### config.mk
export PLATFORM = asap7
export DESIGN_NAME = fetch_unit_flat
export DESIGN_NICKNAME = d
export VERILOG_FILES = /design/src/rtl/fetch_unit_pkg.sv /design/src/rtl/fetch_unit_if.sv /design/src/rtl/fetch_unit_branch_target_gen.sv /design/src/rtl/fetch_unit.sv /design/src/flat_wrapper.sv
export SDC_FILE = /design/constraint.sdc
export NUM_CORES = 1
export LEC_CHECK = 0
export ABC_AREA = 1
export BUFFER_PORTS_ARGS = -buffer_cell BUFx2_ASAP7_75t_R
export CORE_MARGIN = 1
export CORE_UTILIZATION = 53
export CORNER = WC
export DETAILED_ROUTE_END_ITERATION = 12
export PLACE_DENSITY = 0.84
export SLEW_MARGIN = 20
export SYNTH_ARGS = -nofsm -noshare
export SYNTH_HDL_FRONTEND = slang
export SYNTH_HIERARCHICAL = 1
export SYNTH_MINIMUM_KEEP_SIZE = 0
export SYNTH_SLANG_ARGS = --single-unit
export TNS_END_PERCENT = 1
### constraint.sdc
# times in ps, capacitances in fF
create_clock -name clk -period 920 [get_ports clk]
set_input_delay 276 -clock clk [delete_from_list [all_inputs] [get_ports clk]]
set_output_delay 276 -clock clk [all_outputs]
set_load 1 [all_outputs]
### src/rtl/fetch_unit_pkg.sv
// Shared types and constants for the instruction-fetch stage.
package fetch_unit_pkg;

  // Fetch sequencer states
  typedef enum logic [1:0] {
    ST_BOOT = 2'd0,
    ST_RUN  = 2'd1,
    ST_HALT = 2'd2
  } fetch_state_e;

  // Branch select codes produced by insdec
  typedef enum logic [1:0] {
    BS_SEQ  = 2'd0,
    BS_COND = 2'd1,
    BS_REG  = 2'd2,
    BS_JMP  = 2'd3
  } bs_e;

  // Opcode placed in IR whenever no real instruction is presented
  localparam logic [4:0] NOP_OP = 5'b00000;

  // Width of the branch offset / absolute target field in the instruction
  localparam int OFFS_W = 9;

endpackage

### src/rtl/fetch_unit_if.sv
// Instruction ROM bus: address/enable out of fetch, word back one cycle later.
interface fetch_unit_if #(
  parameter int PC_W  = 9,
  parameter int INS_W = 17
);
  logic [PC_W-1:0]  imem_addr;
  logic             imem_en;
  logic [INS_W-1:0] imem_rdata;

  modport master (output imem_addr, output imem_en, input imem_rdata);
  modport slave  (input imem_addr, input imem_en, output imem_rdata);
endinterface

### src/rtl/fetch_unit_branch_target_gen.sv
// Branch decision and target address for the instruction currently held in IR.
// Purely combinational; validity gating is applied by the caller.
module branch_target_gen
  import fetch_unit_pkg::*;
#(
  parameter int INS_W  = 17,
  parameter int PC_W   = 9,
  parameter int DATA_W = 16
) (
  input  logic [1:0]        bs,
  input  logic              ps,
  input  logic              zero_flag,
  input  logic [INS_W-1:0]  instr_out,
  input  logic [PC_W-1:0]   instr_pc,
  input  logic [DATA_W-1:0] a_bus,
  output logic              take,
  output logic [PC_W-1:0]   target
);

  logic signed [PC_W+OFFS_W-1:0] offs_sext;
  logic        [PC_W+OFFS_W-1:0] offs_zext;
  logic                          unused_hi_bits;

  assign offs_sext = {{PC_W{instr_out[OFFS_W-1]}}, instr_out[OFFS_W-1:0]};
  assign offs_zext = {{PC_W{1'b0}}, instr_out[OFFS_W-1:0]};

  // Opcode/register fields, upper A-bus bits and extension headroom never steer the PC
  assign unused_hi_bits = ^{instr_out[INS_W-1:OFFS_W], a_bus[DATA_W-1:PC_W],
                            offs_sext[PC_W+OFFS_W-1:PC_W], offs_zext[PC_W+OFFS_W-1:PC_W]};

  // Decode branch select into a take decision and a PC-width target (modulo 2^PC_W)
  always_comb begin
    take   = 1'b0;
    target = instr_pc + offs_sext[PC_W-1:0];
    case (bs_e'(bs))
      BS_COND: begin
        // ps=0 branches on zero, ps=1 on non-zero
        take   = zero_flag ^ ps;
        target = instr_pc + offs_sext[PC_W-1:0];
      end
      BS_REG: begin
        take   = 1'b1;
        target = a_bus[PC_W-1:0];
      end
      BS_JMP: begin
        take   = 1'b1;
        target = offs_zext[PC_W-1:0];
      end
      default: begin
        take = 1'b0;
      end
    endcase
  end

endmodule

### src/rtl/fetch_unit.sv
// Instruction-fetch stage: PC register, synchronous ROM addressing, IR toward insdec.
// Taken branches squash the fall-through word, costing one bubble.
// Optional build macro FETCH_PERF_EN adds saturating taken-branch / bubble counters.
module fetch_unit
  import fetch_unit_pkg::*;
#(
  parameter int              INS_W    = 17,
  parameter int              PC_W     = 9,
  parameter int              DATA_W   = 16,
  parameter logic [PC_W-1:0] RESET_PC = '0
) (
  input  logic              clk,
  input  logic              rst,
  input  logic              stall,
  input  logic              halt_req,
  input  logic              resume,
  input  logic [1:0]        bs,
  input  logic              ps,
  input  logic              zero_flag,
  input  logic [DATA_W-1:0] a_bus,
  fetch_unit_if.master      imem,
  output logic [INS_W-1:0]  instr_out,
  output logic [PC_W-1:0]   instr_pc,
  output logic              instr_valid,
  output logic [PC_W-1:0]   pc_out,
  output logic              halted
`ifdef FETCH_PERF_EN
  ,
  output logic [15:0]       perf_taken,
  output logic [15:0]       perf_bubble
`endif
);

  localparam logic [INS_W-1:0] NOP_WORD = {NOP_OP, {(INS_W-5){1'b0}}};

  fetch_state_e     state_q, state_d;
  logic [PC_W-1:0]  pc_q, pc_d;
  logic [INS_W-1:0] ir_q, ir_d;
  logic [PC_W-1:0]  ipc_q, ipc_d;
  logic             vld_q, vld_d;

  logic             fetch_en;
  logic             take_evt;
  logic             bubble_evt;
  logic             bt_take;
  logic [PC_W-1:0]  bt_target;

  branch_target_gen #(
    .INS_W (INS_W),
    .PC_W  (PC_W),
    .DATA_W(DATA_W)
  ) u_btg (
    .bs       (bs),
    .ps       (ps),
    .zero_flag(zero_flag),
    .instr_out(ir_q),
    .instr_pc (ipc_q),
    .a_bus    (a_bus),
    .take     (bt_take),
    .target   (bt_target)
  );

  // Next-state, next-PC and IR load; stall leaves every register as is
  always_comb begin
    state_d    = state_q;
    pc_d       = pc_q;
    ir_d       = ir_q;
    ipc_d      = ipc_q;
    vld_d      = vld_q;
    fetch_en   = 1'b0;
    take_evt   = 1'b0;
    bubble_evt = 1'b0;
    if (!stall) begin
      case (state_q)
        ST_BOOT: begin
          // Prime the ROM with the word at pc; IR stays empty
          fetch_en   = 1'b1;
          ir_d       = NOP_WORD;
          vld_d      = 1'b0;
          bubble_evt = 1'b1;
          state_d    = ST_RUN;
        end
        ST_RUN: begin
          if (bt_take && vld_q) begin
            // Redirect and squash the fall-through word already in the ROM
            fetch_en   = 1'b1;
            pc_d       = bt_target;
            ir_d       = NOP_WORD;
            vld_d      = 1'b0;
            take_evt   = 1'b1;
            bubble_evt = 1'b1;
            if (halt_req) begin
              state_d = ST_HALT;
            end
          end else if (halt_req) begin
            // The word for pc is not issued; pc stays on it so BOOT refetches it
            ir_d    = NOP_WORD;
            vld_d   = 1'b0;
            state_d = ST_HALT;
          end else begin
            fetch_en = 1'b1;
            ir_d     = imem.imem_rdata;
            ipc_d    = pc_q;
            vld_d    = 1'b1;
            pc_d     = pc_q + PC_W'(1);
          end
        end
        ST_HALT: begin
          ir_d  = NOP_WORD;
          vld_d = 1'b0;
          if (resume) begin
            state_d = ST_BOOT;
          end
        end
        default: begin
          state_d = ST_BOOT;
        end
      endcase
    end
  end

  // Control and pipeline registers; reset wins over everything
  always_ff @(posedge clk) begin
    if (rst) begin
      state_q <= ST_BOOT;
      pc_q    <= RESET_PC;
      ir_q    <= NOP_WORD;
      ipc_q   <= '0;
      vld_q   <= 1'b0;
    end else begin
      state_q <= state_d;
      pc_q    <= pc_d;
      ir_q    <= ir_d;
      ipc_q   <= ipc_d;
      vld_q   <= vld_d;
    end
  end

  assign imem.imem_addr = pc_d;
  assign imem.imem_en   = fetch_en;
  assign instr_out      = ir_q;
  assign instr_pc       = ipc_q;
  assign instr_valid    = vld_q;
  assign pc_out         = pc_q;
  assign halted         = (state_q == ST_HALT);

`ifdef FETCH_PERF_EN
  logic [15:0] perf_taken_q, perf_taken_d;
  logic [15:0] perf_bubble_q, perf_bubble_d;

  function automatic logic [15:0] sat_inc16(input logic [15:0] v);
    return (v == 16'hFFFF) ? v : v + 16'd1;
  endfunction

  // Event counters; events are already qualified by !stall
  always_comb begin
    perf_taken_d  = take_evt   ? sat_inc16(perf_taken_q)  : perf_taken_q;
    perf_bubble_d = bubble_evt ? sat_inc16(perf_bubble_q) : perf_bubble_q;
  end

  // Counter registers, cleared by reset
  always_ff @(posedge clk) begin
    if (rst) begin
      perf_taken_q  <= '0;
      perf_bubble_q <= '0;
    end else begin
      perf_taken_q  <= perf_taken_d;
      perf_bubble_q <= perf_bubble_d;
    end
  end

  assign perf_taken  = perf_taken_q;
  assign perf_bubble = perf_bubble_q;
`else
  logic unused_perf_evt;
  assign unused_perf_evt = take_evt ^ bubble_evt;
`endif

endmodule

### src/flat_wrapper.sv
// flat-port wrapper written by rule: the top's interface ports become plain ports
module fetch_unit_flat import fetch_unit_pkg::*;
#(
  parameter int              INS_W    = 17,
  parameter int              PC_W     = 9,
  parameter int              DATA_W   = 16,
  parameter logic [PC_W-1:0] RESET_PC = '0
)
  (clk, rst, stall, halt_req, resume, bs, ps, zero_flag, a_bus, instr_out, instr_pc, instr_valid, pc_out, halted, imem_imem_addr, imem_imem_en, imem_imem_rdata);
  fetch_unit_if #(.PC_W(PC_W), .INS_W(INS_W)) imem_i ();
  input  logic clk;
  input  logic rst;
  input  logic stall;
  input  logic halt_req;
  input  logic resume;
  input  logic [1:0] bs;
  input  logic ps;
  input  logic zero_flag;
  input  logic [DATA_W-1:0] a_bus;
  output logic [INS_W-1:0] instr_out;
  output logic [PC_W-1:0] instr_pc;
  output logic instr_valid;
  output logic [PC_W-1:0] pc_out;
  output logic halted;
  output wire logic [$bits(imem_i.imem_addr)-1:0] imem_imem_addr;
  output wire logic [$bits(imem_i.imem_en)-1:0] imem_imem_en;
  input wire logic [$bits(imem_i.imem_rdata)-1:0] imem_imem_rdata;
  assign imem_imem_addr = imem_i.imem_addr;
  assign imem_imem_en = imem_i.imem_en;
  assign imem_i.imem_rdata = imem_imem_rdata;
  fetch_unit #(.INS_W(INS_W), .PC_W(PC_W), .DATA_W(DATA_W), .RESET_PC(RESET_PC)) u_core (.clk(clk), .rst(rst), .stall(stall), .halt_req(halt_req), .resume(resume), .bs(bs), .ps(ps), .zero_flag(zero_flag), .a_bus(a_bus), .imem(imem_i), .instr_out(instr_out), .instr_pc(instr_pc), .instr_valid(instr_valid), .pc_out(pc_out), .halted(halted));
endmodule
==> results of run 1 <==
[cell type report]
class	instances	area, um^2	area share [%]
clock buffers	6	0.4811	1.048
inverters	65	3.135	6.828
multi-input cells	204	23.12	50.37
flip-flops and latches	38	11.08	24.13
well taps	62	1.808	3.938
repair buffers	86	6.284	13.69
[worst reg2reg max path, stage by stage (launching register included)]
cell      delay (ps)
DFFHQNx1          83
INVx1             40
NAND2x1           29
FAx1              51
INVx2             28
FAx1              53
NAND2x1           26
OAI21x1           32
AOI21x1           26
AND2x2            36
OAI21x1           18
AO21x1            34
AOI21x1           23
NOR3x1            24
[through the flow]
step | std cells | instance area [um^2] | TNS [ps]
after floorplan | 322 | 39.18 | 0
after global placement | 454 | 45.36 | 0
after detailed placement | 454 | 45.36 | 0
after CTS | 460 | 45.84 | 0
after global routing | 461 | 45.91 | -4.011
final | 461 | 45.91 | 0
[synthesized netlist by cell type, types with 3 or more instances]
cell type,instances
INVx1,54
NOR2x1,41
DFFHQNx1,38
AO21x1,23
AOI22x1,19
AOI21x1,17
NAND2x1,16
AND2x2,14
OAI21x1,14
AOI211x1,10
XOR2x2,9
INVx2,8
BUFx2,7
OA21x2,6
AND3x1,4
AO22x1,4
BUFx12f,3
BUFx3,3
OR2x2,3
OR3x1,3
XOR2x1,3
[final timing paths]
kind | to | slack (ps) | from
worst max-delay path | imem_imem_addr[3] | 23 | ps
worst min-delay path | u_core/instr_pc[3] | 91 | u_core/pc_out[3]
worst max register to register | u_core/pc_out[7] | 398 | u_core/instr_pc[0]
worst min register to register | u_core/instr_pc[3] | 91 | u_core/pc_out[3]
[cells by family after synthesis]
logic type,Yosys count,synth area share (%)
compound gates,99,30.78
simple gates,91,22.14
buf+inv,80,12.73
flops,38,28.28
xor+xnor,12,5.024
fa+ha+maj,2,1.042
[registers in the layout (all words and copies together) (netlist names)]
| register | cells |
|---|---|
| u_core/instr_pc | 9 |
| u_core/pc_out | 9 |
| u_core/instr_out | 17 |
| u_core/state_q | 2 |
| u_core/instr_valid | 1 |
[power groups by stage]
stage / logic (mW) / registers (mW) / clock network, mW
floorplan: 0.0146 / 0.0423 / 0
global route: 0.0197 / 0.0408 / 0.0194
global placement: 0.0187 / 0.0424 / 0
CTS: 0.0189 / 0.0407 / 0.0182
finish: 0.0188 / 0.0407 / 0.0183
detailed placement: 0.0188 / 0.0424 / 0
[routing by layer]
layer / vias to the layer above / part of all wire (%) / routed length, um
M1: 1184 / - / -
M2: 1511 / 35 / 268
M3: 178 / 48 / 370
M4: 49 / 12 / 90
M5: 0 / 5.3 / 41
M6: 0 / 0 / 0
M7: - / 0 / 0
[timing repair]
item                                    4_1_cts  5_1_grt
setup buffers                                 0        1
endpoints found under the setup margin        0        2
gates resized for setup                       0        0
==> key figures, run 1 <==
GRT
  • Largest net degree at the start of global routing: 37
  • GRT busiest layer: M3
  • M4 global-route usage: ~4.6%
  • M3 usage: 17.47%
  • Gr usage total: 8.647%
  • First-pass GRT wire length: 1.236 mm
  • Number of global-route vias before repair: 2871
  • GRT overflow: 0
  • GR Util M2: 16.70%

Yosys
  • Post-synth ARST share: 0%
  • Syn nets: about 370
  • Most area-hungry cell type in the Yosys netlist: DFFHQNx1
  • Synth top area share: 28.28%
  • Most used DFF post-synth: DFFHQNx1
  • Cells after Synth: about 320
  • Synth Area per Inst: roughly 0.12 um^2
  • Post-synth cell types: 36
  • Synth Warn #: 34
  • Syn Std Cell Area: ~39 um^2
  • Sequential-to-total area share from yosys stat: 28.28%
  • Area contributors post-synth: DFFHQNx1, NOR2x1, AOI22x1, INVx1, AO21x1
  • FF+latch count, synth: 38

Final layout
  • Final core area utilization: 64.29%
  • Most frequent cells in the layout: BUFx2, INVx1, NOR2x1, DFFHQNx1, AO21x1
  • Nets: 444
  • Share of cells above drive strength 1: 36.09%
  • Most common cell after layout, fill and taps aside: BUFx2
  • Area grow syn2layout: 17.20%
  • Fillers: 418
  • # diodes: 0

Power and ir drop
  • NetSw: 0.02311 mW
  • Sw Share: 29.73%
  • Pwr/cell area: ~1700 mW/mm^2
  • Comb pwr share: 24.2%
  • IR drop worst, VDD: 0.4484 mV
  • Clock power share: between 20% and 30%
  • Int Pwr: 0.05403 mW
  • Seq pwr share: 52.3%
  • Pwr Total: 0.07774 mW
  • Leak Pwr: 594.4 nW

CTS
  • Clock Tree Root: BUFx2
  • CTS buffer count: 5
  • Insertion delay to the later sink of the worst-skew pair: 80 ps
  • Clock sinks: 38
  • Cts hold-fix bufs: 0
  • H-Tree Depth: 2
  • CTS tree: done
  • Clock transition at path regs: between 50 and 60 ps
  • CTS max path bufs: 2

Routing
  • Vias post-DR: 2922
  • Vias per cell: 6.338
  • Post-detailed-route wirelength per cell: 1.668 um
  • DR iter-0 viols: 36
  • Post-Route WL: 769 um
  • TritonRoute pass-1 iters: 4
  • DRC violations left: 0
  • Final ANT Viol Nets: 0

Worst hold path
  • Worst Hold Depth: 1
  • Worst min path class: flip-flop to flip-flop

Setup path
  • Worst path cell trace: BUFx2, XOR2x2, AO21x1, INVx2, NOR2x2, BUFx2, OR3x1, NOR2x1, OAI21x1, NAND2x1, BUFx2
  • CP max FO: 8
  • CP Buf/Inv Count: 4
  • Critical path depth in cells: 11
  • Critical Path RT: 644 ps
  • Critical Path AT: 621 ps
  • CP Capture Type: output pin
  • CP max stage cell: OR3x1
  • CP delay by family, top: buffers and inverters
  • Crit-path max cell delay: 58 ps
  • CP Launch Type: input port
  • Critical path class: input port to output pin
  • Most used cell, CP: BUFx2
  • R2R cell count: 13

STA
  • Final hold slack: 90.82 ps
  • Final Hold Viols: 0
  • Fin crit period: 897.4 ps
  • Final Cycle Share: 97.54%
  • Skew final: 7.857 ps
  • Final Max Tran Viols: 0
  • Max Freq: 1114 MHz
  • Final setup fails: 0
  • Worst-Margin Slew: about 190 ps
  • Worst slew margin: 40.65%
  • Final WS setup: ~23 ps

Place
  • Final Wtd Congestion: 0.5795
  • Pre-CTS WS: 21.52 ps
  • DP HPWL: 632.4 um
  • PortBufs: 81

Floorplanning
  • CORE AREA: 71.41 um^2
  • Ports: 89
  • Site Rows: 31
  • Die Ht: 10.60 um
  • Die Wd: 10.60 um
  • Die area: 112.3 um^2
  • Initial core utilization: 54.86%

Run status
  • Status: finished, final reports clean

Job
  • # Max-Cap Violations: 0
(Power assumes the default switching activity.)
==> run 2, diff against run 1 <==
- ABC_AREA: 1 -> unset
- CELL_PAD_IN_SITES_DETAIL_PLACEMENT: unset -> 1
- CELL_PAD_IN_SITES_GLOBAL_PLACEMENT: unset -> 1
- CORE_UTILIZATION: 53 -> 40
==> run 2 against run 1 <==
The flow now finishes with violations (setup timing); critical path depth grew 2; wire length grew 24%; synthesized area shrank 2.4%; worst hold slack gained 33 ps; synthesized cell count grew 4.3%; global-route usage shrank 0.41 points; non-clock buffer count grew 13; setup slack lost 92 ps; die area grew 23%; power shrank 1.2%; final cell count grew 5.2%; utilization shrank 14 points.
==> key figures, run 2 <==
CTS
  • Insertion delay to the later sink of the worst-skew pair: 83 ps
  • Clock sinks: 38
  • CTS buffer count: 5
  • CTS max path bufs: 2
  • CTS tree: done
  • Clock Tree Root: BUFx2
  • H-Tree Depth: 2
  • Clock transition at path regs: 64 ps
  • Cts hold-fix bufs: 0

GRT
  • Number of global-route vias before repair: 3178
  • GRT busiest layer: M3
  • M3 usage: 17.32%
  • First-pass GRT wire length: 1.457 mm
  • GR Util M2: 16.94%
  • Largest net degree at the start of global routing: 24
  • GRT overflow: 0
  • Gr usage total: 8.241%
  • M4 global-route usage: under 10%

Final layout
  • Nets: 458
  • Share of cells above drive strength 1: 47.47%
  • Area grow syn2layout: 19.91%
  • Area of the multi-input gates: 22.28 um^2
  • Most frequent cells in the layout: BUFx2, INVx1, AO21x1, AND2x2, DFFHQNx1
  • Area occupied by registers: about 11 um^2
  • # diodes: 0
  • Fillers: 707
  • Most common cell after layout, fill and taps aside: BUFx2
  • Max reg flops: 17

Setup path
  • Worst R2R End: u_core/pc_out[7]
  • Flop2flop setup slack: ~290 ps
  • Start of the worst register-to-register path: u_core/instr_out[0]
  • CP Capture Type: output pin
  • Critical Path RT: 644 ps
  • Critical path class: flip-flop to output pin
  • Critical Path AT: 714 ps
  • CP max FO: 3
  • R2R cell count: 13
  • CP Launch Type: flip-flop

Power and ir drop
  • Leak Pwr: 663.3 nW
  • Seq pwr share: between 50 and 60%
  • Comb pwr share: 21.1%
  • Clock power share: 26.4%
  • Pwr/cell area: 1676 mW/mm^2
  • NetSw: between 0.02 and 0.025 mW
  • IR drop worst, VDD: ~0.69 mV
  • Int Pwr: 0.05300 mW
  • Pwr Total: 0.07681 mW
  • Sw Share: between 30% and 40%

Floorplanning
  • Initial core utilization: 41.62%
  • Ports: 89
  • Die area: 138.7 um^2
  • Die Ht: 11.78 um
  • CORE AREA: 91.85 um^2
  • Die Wd: 11.78 um
  • Site Rows: 35

Yosys
  • Cells after Synth: 336
  • Syn nets: 380
  • Post-synth top cells: INVx1, AO21x1, AND2x2
  • Most area-hungry cell type in the Yosys netlist: DFFHQNx1
  • Synth Warn #: 34
  • Syn Std Cell Area: 38.23 um^2
  • Area contributors post-synth: DFFHQNx1, AO21x1, AND2x2, INVx1, NOR2x1
  • Synth Area per Inst: 0.1138 um^2
  • Post-synth ARST share: 0%
  • Most common cell in the netlist: INVx1
  • FF+latch count, synth: 38
  • Most used DFF post-synth: DFFHQNx1
  • Synth top area share: between 20 and 30%
  • Post-synth cell types: 38
  • Sequential-to-total area share from yosys stat: 28.99%

STA
  • Final Max Tran Viols: 0
  • Worst slew margin: 47.15%
  • Final Cycle Share: 107.6%
  • Max Freq: 1011 MHz
  • Worst-Margin Slew: 169.1 ps
  • Skew final: 8.522 ps
  • Fin crit period: between 900 and 1000 ps
  • Final Hold Viols: 0
  • Final setup fails: 3
  • RSZ-0062 raised after global routing: true
  • Final WS setup: -69.55 ps

Routing
  • Post-Route WL: approximately 950 um
  • Vias per cell: 6.534
  • Post-detailed-route wirelength per cell: 1.959 um
  • DR iter-0 viols: 39
  • Final ANT Viol Nets: 0
  • Vias post-DR: 3169
  • DRC violations left: 0
  • TritonRoute pass-1 iters: 4

Place
  • Pre-CTS WS: 4.177 ps
  • DP HPWL: between 700 and 800 um
  • PortBufs: 81
  • Final Wtd Congestion: 0.5485

Worst hold path
  • Worst Hold Depth: 2
  • Hold endpoint: u_core/pc_out[4]
  • Worst min path class: flip-flop to flip-flop
  • Worst Hold Launch: u_core/pc_out[4]

Job
  • # Max-Cap Violations: 0

Run status
  • Failing checks: setup timing
  • Status: complete, but fails checks
[run 2: changes by cell type after synthesis, moves of 13 or more]
cell     before  now
AND2x2       14   41
AO21x1       23   42
NOR2x1       41   23
AOI22x1      19    3
AOI21x1      17    2
BUFx2         7   20
[run 2: layout make-up]
| cell class | count | area share [%] |
|---|---|---|
| Clock buffer | 5 | 0.7952 |
| Multi-Input combinational cell | 212 | 48.60 |
| Inverter | 58 | 5.630 |
| Clock inverter | 3 | 0.5407 |
| Timing Repair Buffer | 99 | 15.81 |
| Sequential cell | 38 | 24.17 |
| Tap cell | 70 | 4.453 |
[run 2: power by group through the flow]
| stage | registers, mW | clock network [mW] | logic [mW] |
|---|---|---|---|
| floorplan | 0.0419 | 0 | 0.0121 |
| global placement | 0.0419 | 0 | 0.0160 |
| detailed placement | 0.0420 | 0 | 0.0162 |
| CTS | 0.0403 | 0.0207 | 0.0163 |
| global route | 0.0404 | 0.0215 | 0.0170 |
| finish | 0.0403 | 0.0203 | 0.0162 |
[run 2: timing repair]
action	in CTS	in global routing
setup buffers	3	2
resized for setup	1	0
pin swaps	11	2
endpoints found under the setup margin	2	4
[run 2: how the worst max path moves through the flow]
stage | start | end | cells past startpoint
2_1_floorplan | u_core/instr_out[0] | imem_imem_addr[7] | 14
3_3_place_gp | u_core/instr_out[0] | imem_imem_addr[7] | 13
3_5_place_dp | u_core/instr_out[0] | imem_imem_addr[7] | 13
4_1_cts | u_core/instr_out[0] | imem_imem_addr[7] | 13
5_1_grt | u_core/instr_out[0] | imem_imem_addr[7] | 13
6_report | u_core/instr_out[0] | imem_imem_addr[7] | 13
[run 2: per-stage QoR]
step / hold WS, ps / cells / setup TNS [ps] / utilization, % / area [um^2]
floorplan: 111.1 / 336 / 0 / - / 38.30
global placement: 119.6 / 472 / 0 / 48.83 / 44.85
detailed placement: 121.9 / 472 / 0 / 48.83 / 44.85
CTS: 121.1 / 483 / -93.29 / 49.75 / 45.69
global route: 124.6 / 485 / -169.2 / 49.90 / 45.84
finish: 123.4 / 485 / -74.74 / 49.90 / 45.84
[run 2: worst max-delay path: stages, from the launching register on]
cell      delay, ps
DFFHQNx1         96
INVx2            24
NAND2x2          23
FAx1             35
INVx1            31
FAx1             36
MAJx2            54
OA221x2          53
OR5x1            70
AND3x1           27
OA211x2          53
AO32x1           47
AO32x1           49
BUFx3            31
[run 2: logic make-up after synthesis]
logic type | count (synthesis) | synth area share, %
AO/OA/AOI/OAI | 93 | 26.85
XOR/XNOR | 10 | 4.195
adder cells (fa/ha/maj) | 9 | 3.471
buffers and inverters | 86 | 12.89
flip-flops | 38 | 28.99
AND/OR/NAND/NOR | 100 | 23.61
[run 2: routing by layer]
metal | vias up | wire length, um
M1 | 1254 | -
M2 | 1699 | 358
M3 | 159 | 473
M4 | 57 | 63
M5 | 0 | 54
M6 | 0 | 0
M7 | - | 0
==> run 3, diff against run 2 <==
==> constraint.sdc (replaced) <==
# times in ps, capacitances in fF
create_clock -name clk -period 920 [get_ports clk]
set_input_delay 276 -clock clk [delete_from_list [all_inputs] [get_ports clk]]
set_output_delay 276 -clock clk [all_outputs]
set_load 5 [all_outputs]
==> run 3 against run 2 <==
The run still ends with setup timing unresolved; non-clock buffer count down 1; largest cell class unchanged; power up 1.2%; highest routed layer unchanged; flip-flop and latch count unchanged; final cell count down 0.41%; critical endpoint unchanged; sequential power about the same; critical path type unchanged; maximum frequency down 0.45%; clock skew down 1.4 ps; setup slack worse by 4.5 ps; register-to-register slack about the same; first-iteration DRC count up 120%; combinational power up 12%.
==> key figures, run 3 (synthesis gave the netlist of run 2 again) <==
Place
  • DP HPWL: around 740 um
  • Final Wtd Congestion: roughly 0.55
  • PortBufs: 81

Routing
  • TritonRoute pass-1 iters: 2
  • DR iter-0 viols: 85
  • DRC violations left: 0
  • Post-Route WL: 927 um
  • Vias post-DR: roughly 3200
  • Vias per cell: 6.571
  • Post-detailed-route wirelength per cell: 1.919 um
  • Final ANT Viol Nets: 0

Setup path
  • Critical path class: flip-flop to output pin
  • Critical Path AT: around 700 ps
  • Crit-path max cell delay: 101 ps
  • CP Capture Type: output pin
  • Worst path cell trace: INVx3, NAND2x2, FAx1, INVx1, FAx1, MAJx2, OA221x2, OR5x1, AND3x1, OA211x2, AO32x1, AO32x1, BUFx3
  • CP Buf/Inv Count: 3
  • CP max FO: 3
  • Start of the worst register-to-register path: u_core/instr_out[0]
  • CP Launch Type: flip-flop
  • Critical Path RT: 644 ps
  • CP max stage cell: DFFHQNx1
  • CP delay by family, top: compound AO/OA/AOI/OAI gates
  • CP startpoint: u_core/instr_out[0]

GRT
  • GRT busiest layer: M2
  • Gr usage total: around 8.2%
  • M3 usage: between 15 and 20%
  • GR Util M2: between 10% and 20%
  • GRT overflow: 0
  • First-pass GRT wire length: about 1.5 mm
  • Largest net degree at the start of global routing: 24
  • M4 global-route usage: 3.420%
  • Number of global-route vias before repair: 3141

Power and ir drop
  • Pwr/cell area: 1694 mW/mm^2
  • Clock power share: 24.8%
  • NetSw: between 0.02 and 0.025 mW
  • Sw Share: 30.11%
  • Comb pwr share: 23.3%
  • Int Pwr: roughly 0.054 mW
  • Seq pwr share: 51.8%
  • Leak Pwr: 667.3 nW
  • IR drop worst, VDD: between 0.6 and 0.7 mV

STA
  • RSZ-0062 raised after global routing: true
  • Worst slew margin: 48.45%
  • Final Hold Viols: 0
  • Max Freq: 1006 MHz
  • Final setup fails: 4
  • Sum Neg Setup Slack: -117.6 ps
  • Worst-Margin Slew: 165.0 ps
  • Final WS setup: -74.04 ps
  • Skew final: 7.140 ps
  • Fin crit period: 994.0 ps
  • Final Max Tran Viols: 0
  • Final Cycle Share: 108.0%

Floorplanning
  • Initial core utilization: roughly two fifths
  • CORE AREA: a little over 90 um^2
  • Die Ht: 11.78 um
  • Die Wd: between 10 and 15 um
  • Die area: 138.7 um^2
  • Site Rows: 35
  • Ports: 89

Final layout
  • Share of cells above drive strength 1: a little under half
  • Area grow syn2layout: 19.98%
  • Fillers: 722
  • Max reg flops: 17
  • Most frequent cells in the layout: BUFx2, INVx1, AO21x1, AND2x2, DFFHQNx1
  • Most common cell after layout, fill and taps aside: BUFx2
  • Final core area utilization: 49.94%
  • # diodes: 0
  • Nets: 457

Job
  • # Max-Cap Violations: 0

Worst hold path
  • Worst Hold Launch: u_core/pc_out[8]
  • Worst min path class: flip-flop to flip-flop

CTS
  • Insertion delay to the later sink of the worst-skew pair: around 80 ps
  • CTS buffer count: 5
  • Clock transition at path regs: 56 ps
  • Cts hold-fix bufs: 0
  • CTS tree: done
  • Clock Tree Root: BUFx2
  • Clock sinks: 38
  • H-Tree Depth: 2
  • CTS max path bufs: 2

Run status
  • Failing checks: setup timing
  • Status: complete, but fails checks
-- run 3: cell count changes in the layout (fill, tap and decap cells not counted), sizes merged --
cell,delta
INV,-2
-- run 3: cell type report --
type                            instances  area [um^2]  area share [%]
Multi-Input combinational cell        212        22.28           48.57
Sequential cell                        38        11.08           24.16
Timing Repair Buffer                   98        7.275           15.86
Inverter                               58        2.639           5.753
Tap cell                               70        2.041           4.450
Clock buffer                            6       0.4811           1.049
Clock inverter                          1      0.07290          0.1589
-- run 3: timing repair --
item	4_1_cts	5_1_grt
gates resized for setup	4	0
hold endpoints to repair	0	0
setup buffers	4	0
endpoints found under the setup margin	4	4
pin swaps	3	0
-- run 3: worst min-delay path, stage by stage (launching register included) --
cell,delay [ps]
DFFHQNx1,84
INVx1,21
OA211x2,50
-- run 3: final timing paths --
path / to / slack (ps) / depth (start not counted)
max reg2reg: u_core/pc_out[7] / 290 / 13
max: imem_imem_addr[7] / -74 / 13
min reg2reg: u_core/instr_pc[8] / 121 / 2
min: u_core/instr_pc[8] / 121 / 2
-- run 3: power groups by stage --
stage / Clock, mW / Combinational (mW) / Sequential (mW)
6_report: 0.0193 / 0.0181 / 0.0403
5_1_grt: 0.0206 / 0.0190 / 0.0404
4_1_cts: 0.0194 / 0.0182 / 0.0403
3_5_place_dp: 0 / 0.0181 / 0.0420
3_3_place_gp: 0 / 0.0179 / 0.0420
2_1_floorplan: 0 / 0.0139 / 0.0419
-- run 3: per-stage QoR --
step                      setup slack (ps)  cell area [um^2]  total power, mW  hold slack (ps)  std cells
after floorplan                     -9.981             38.36          0.05584            111.1        336
after CTS                           -72.58             45.87          0.07791            120.6        483
after detailed placement             3.611             44.96          0.06006            123.1        472
after global placement               13.60             44.96          0.05985            121.2        472
final                               -74.04             45.87          0.07772            120.8        483
after global routing                -100.7             45.87          0.07998            125.1        483
-- run 3: metal layers --
metal  wire (um)  vias to the layer above
M7             0                        -
M6             0                        0
M5            39                        0
M4            83                       46
M3           443                      166
M2           360                     1711
M1             -                     1251
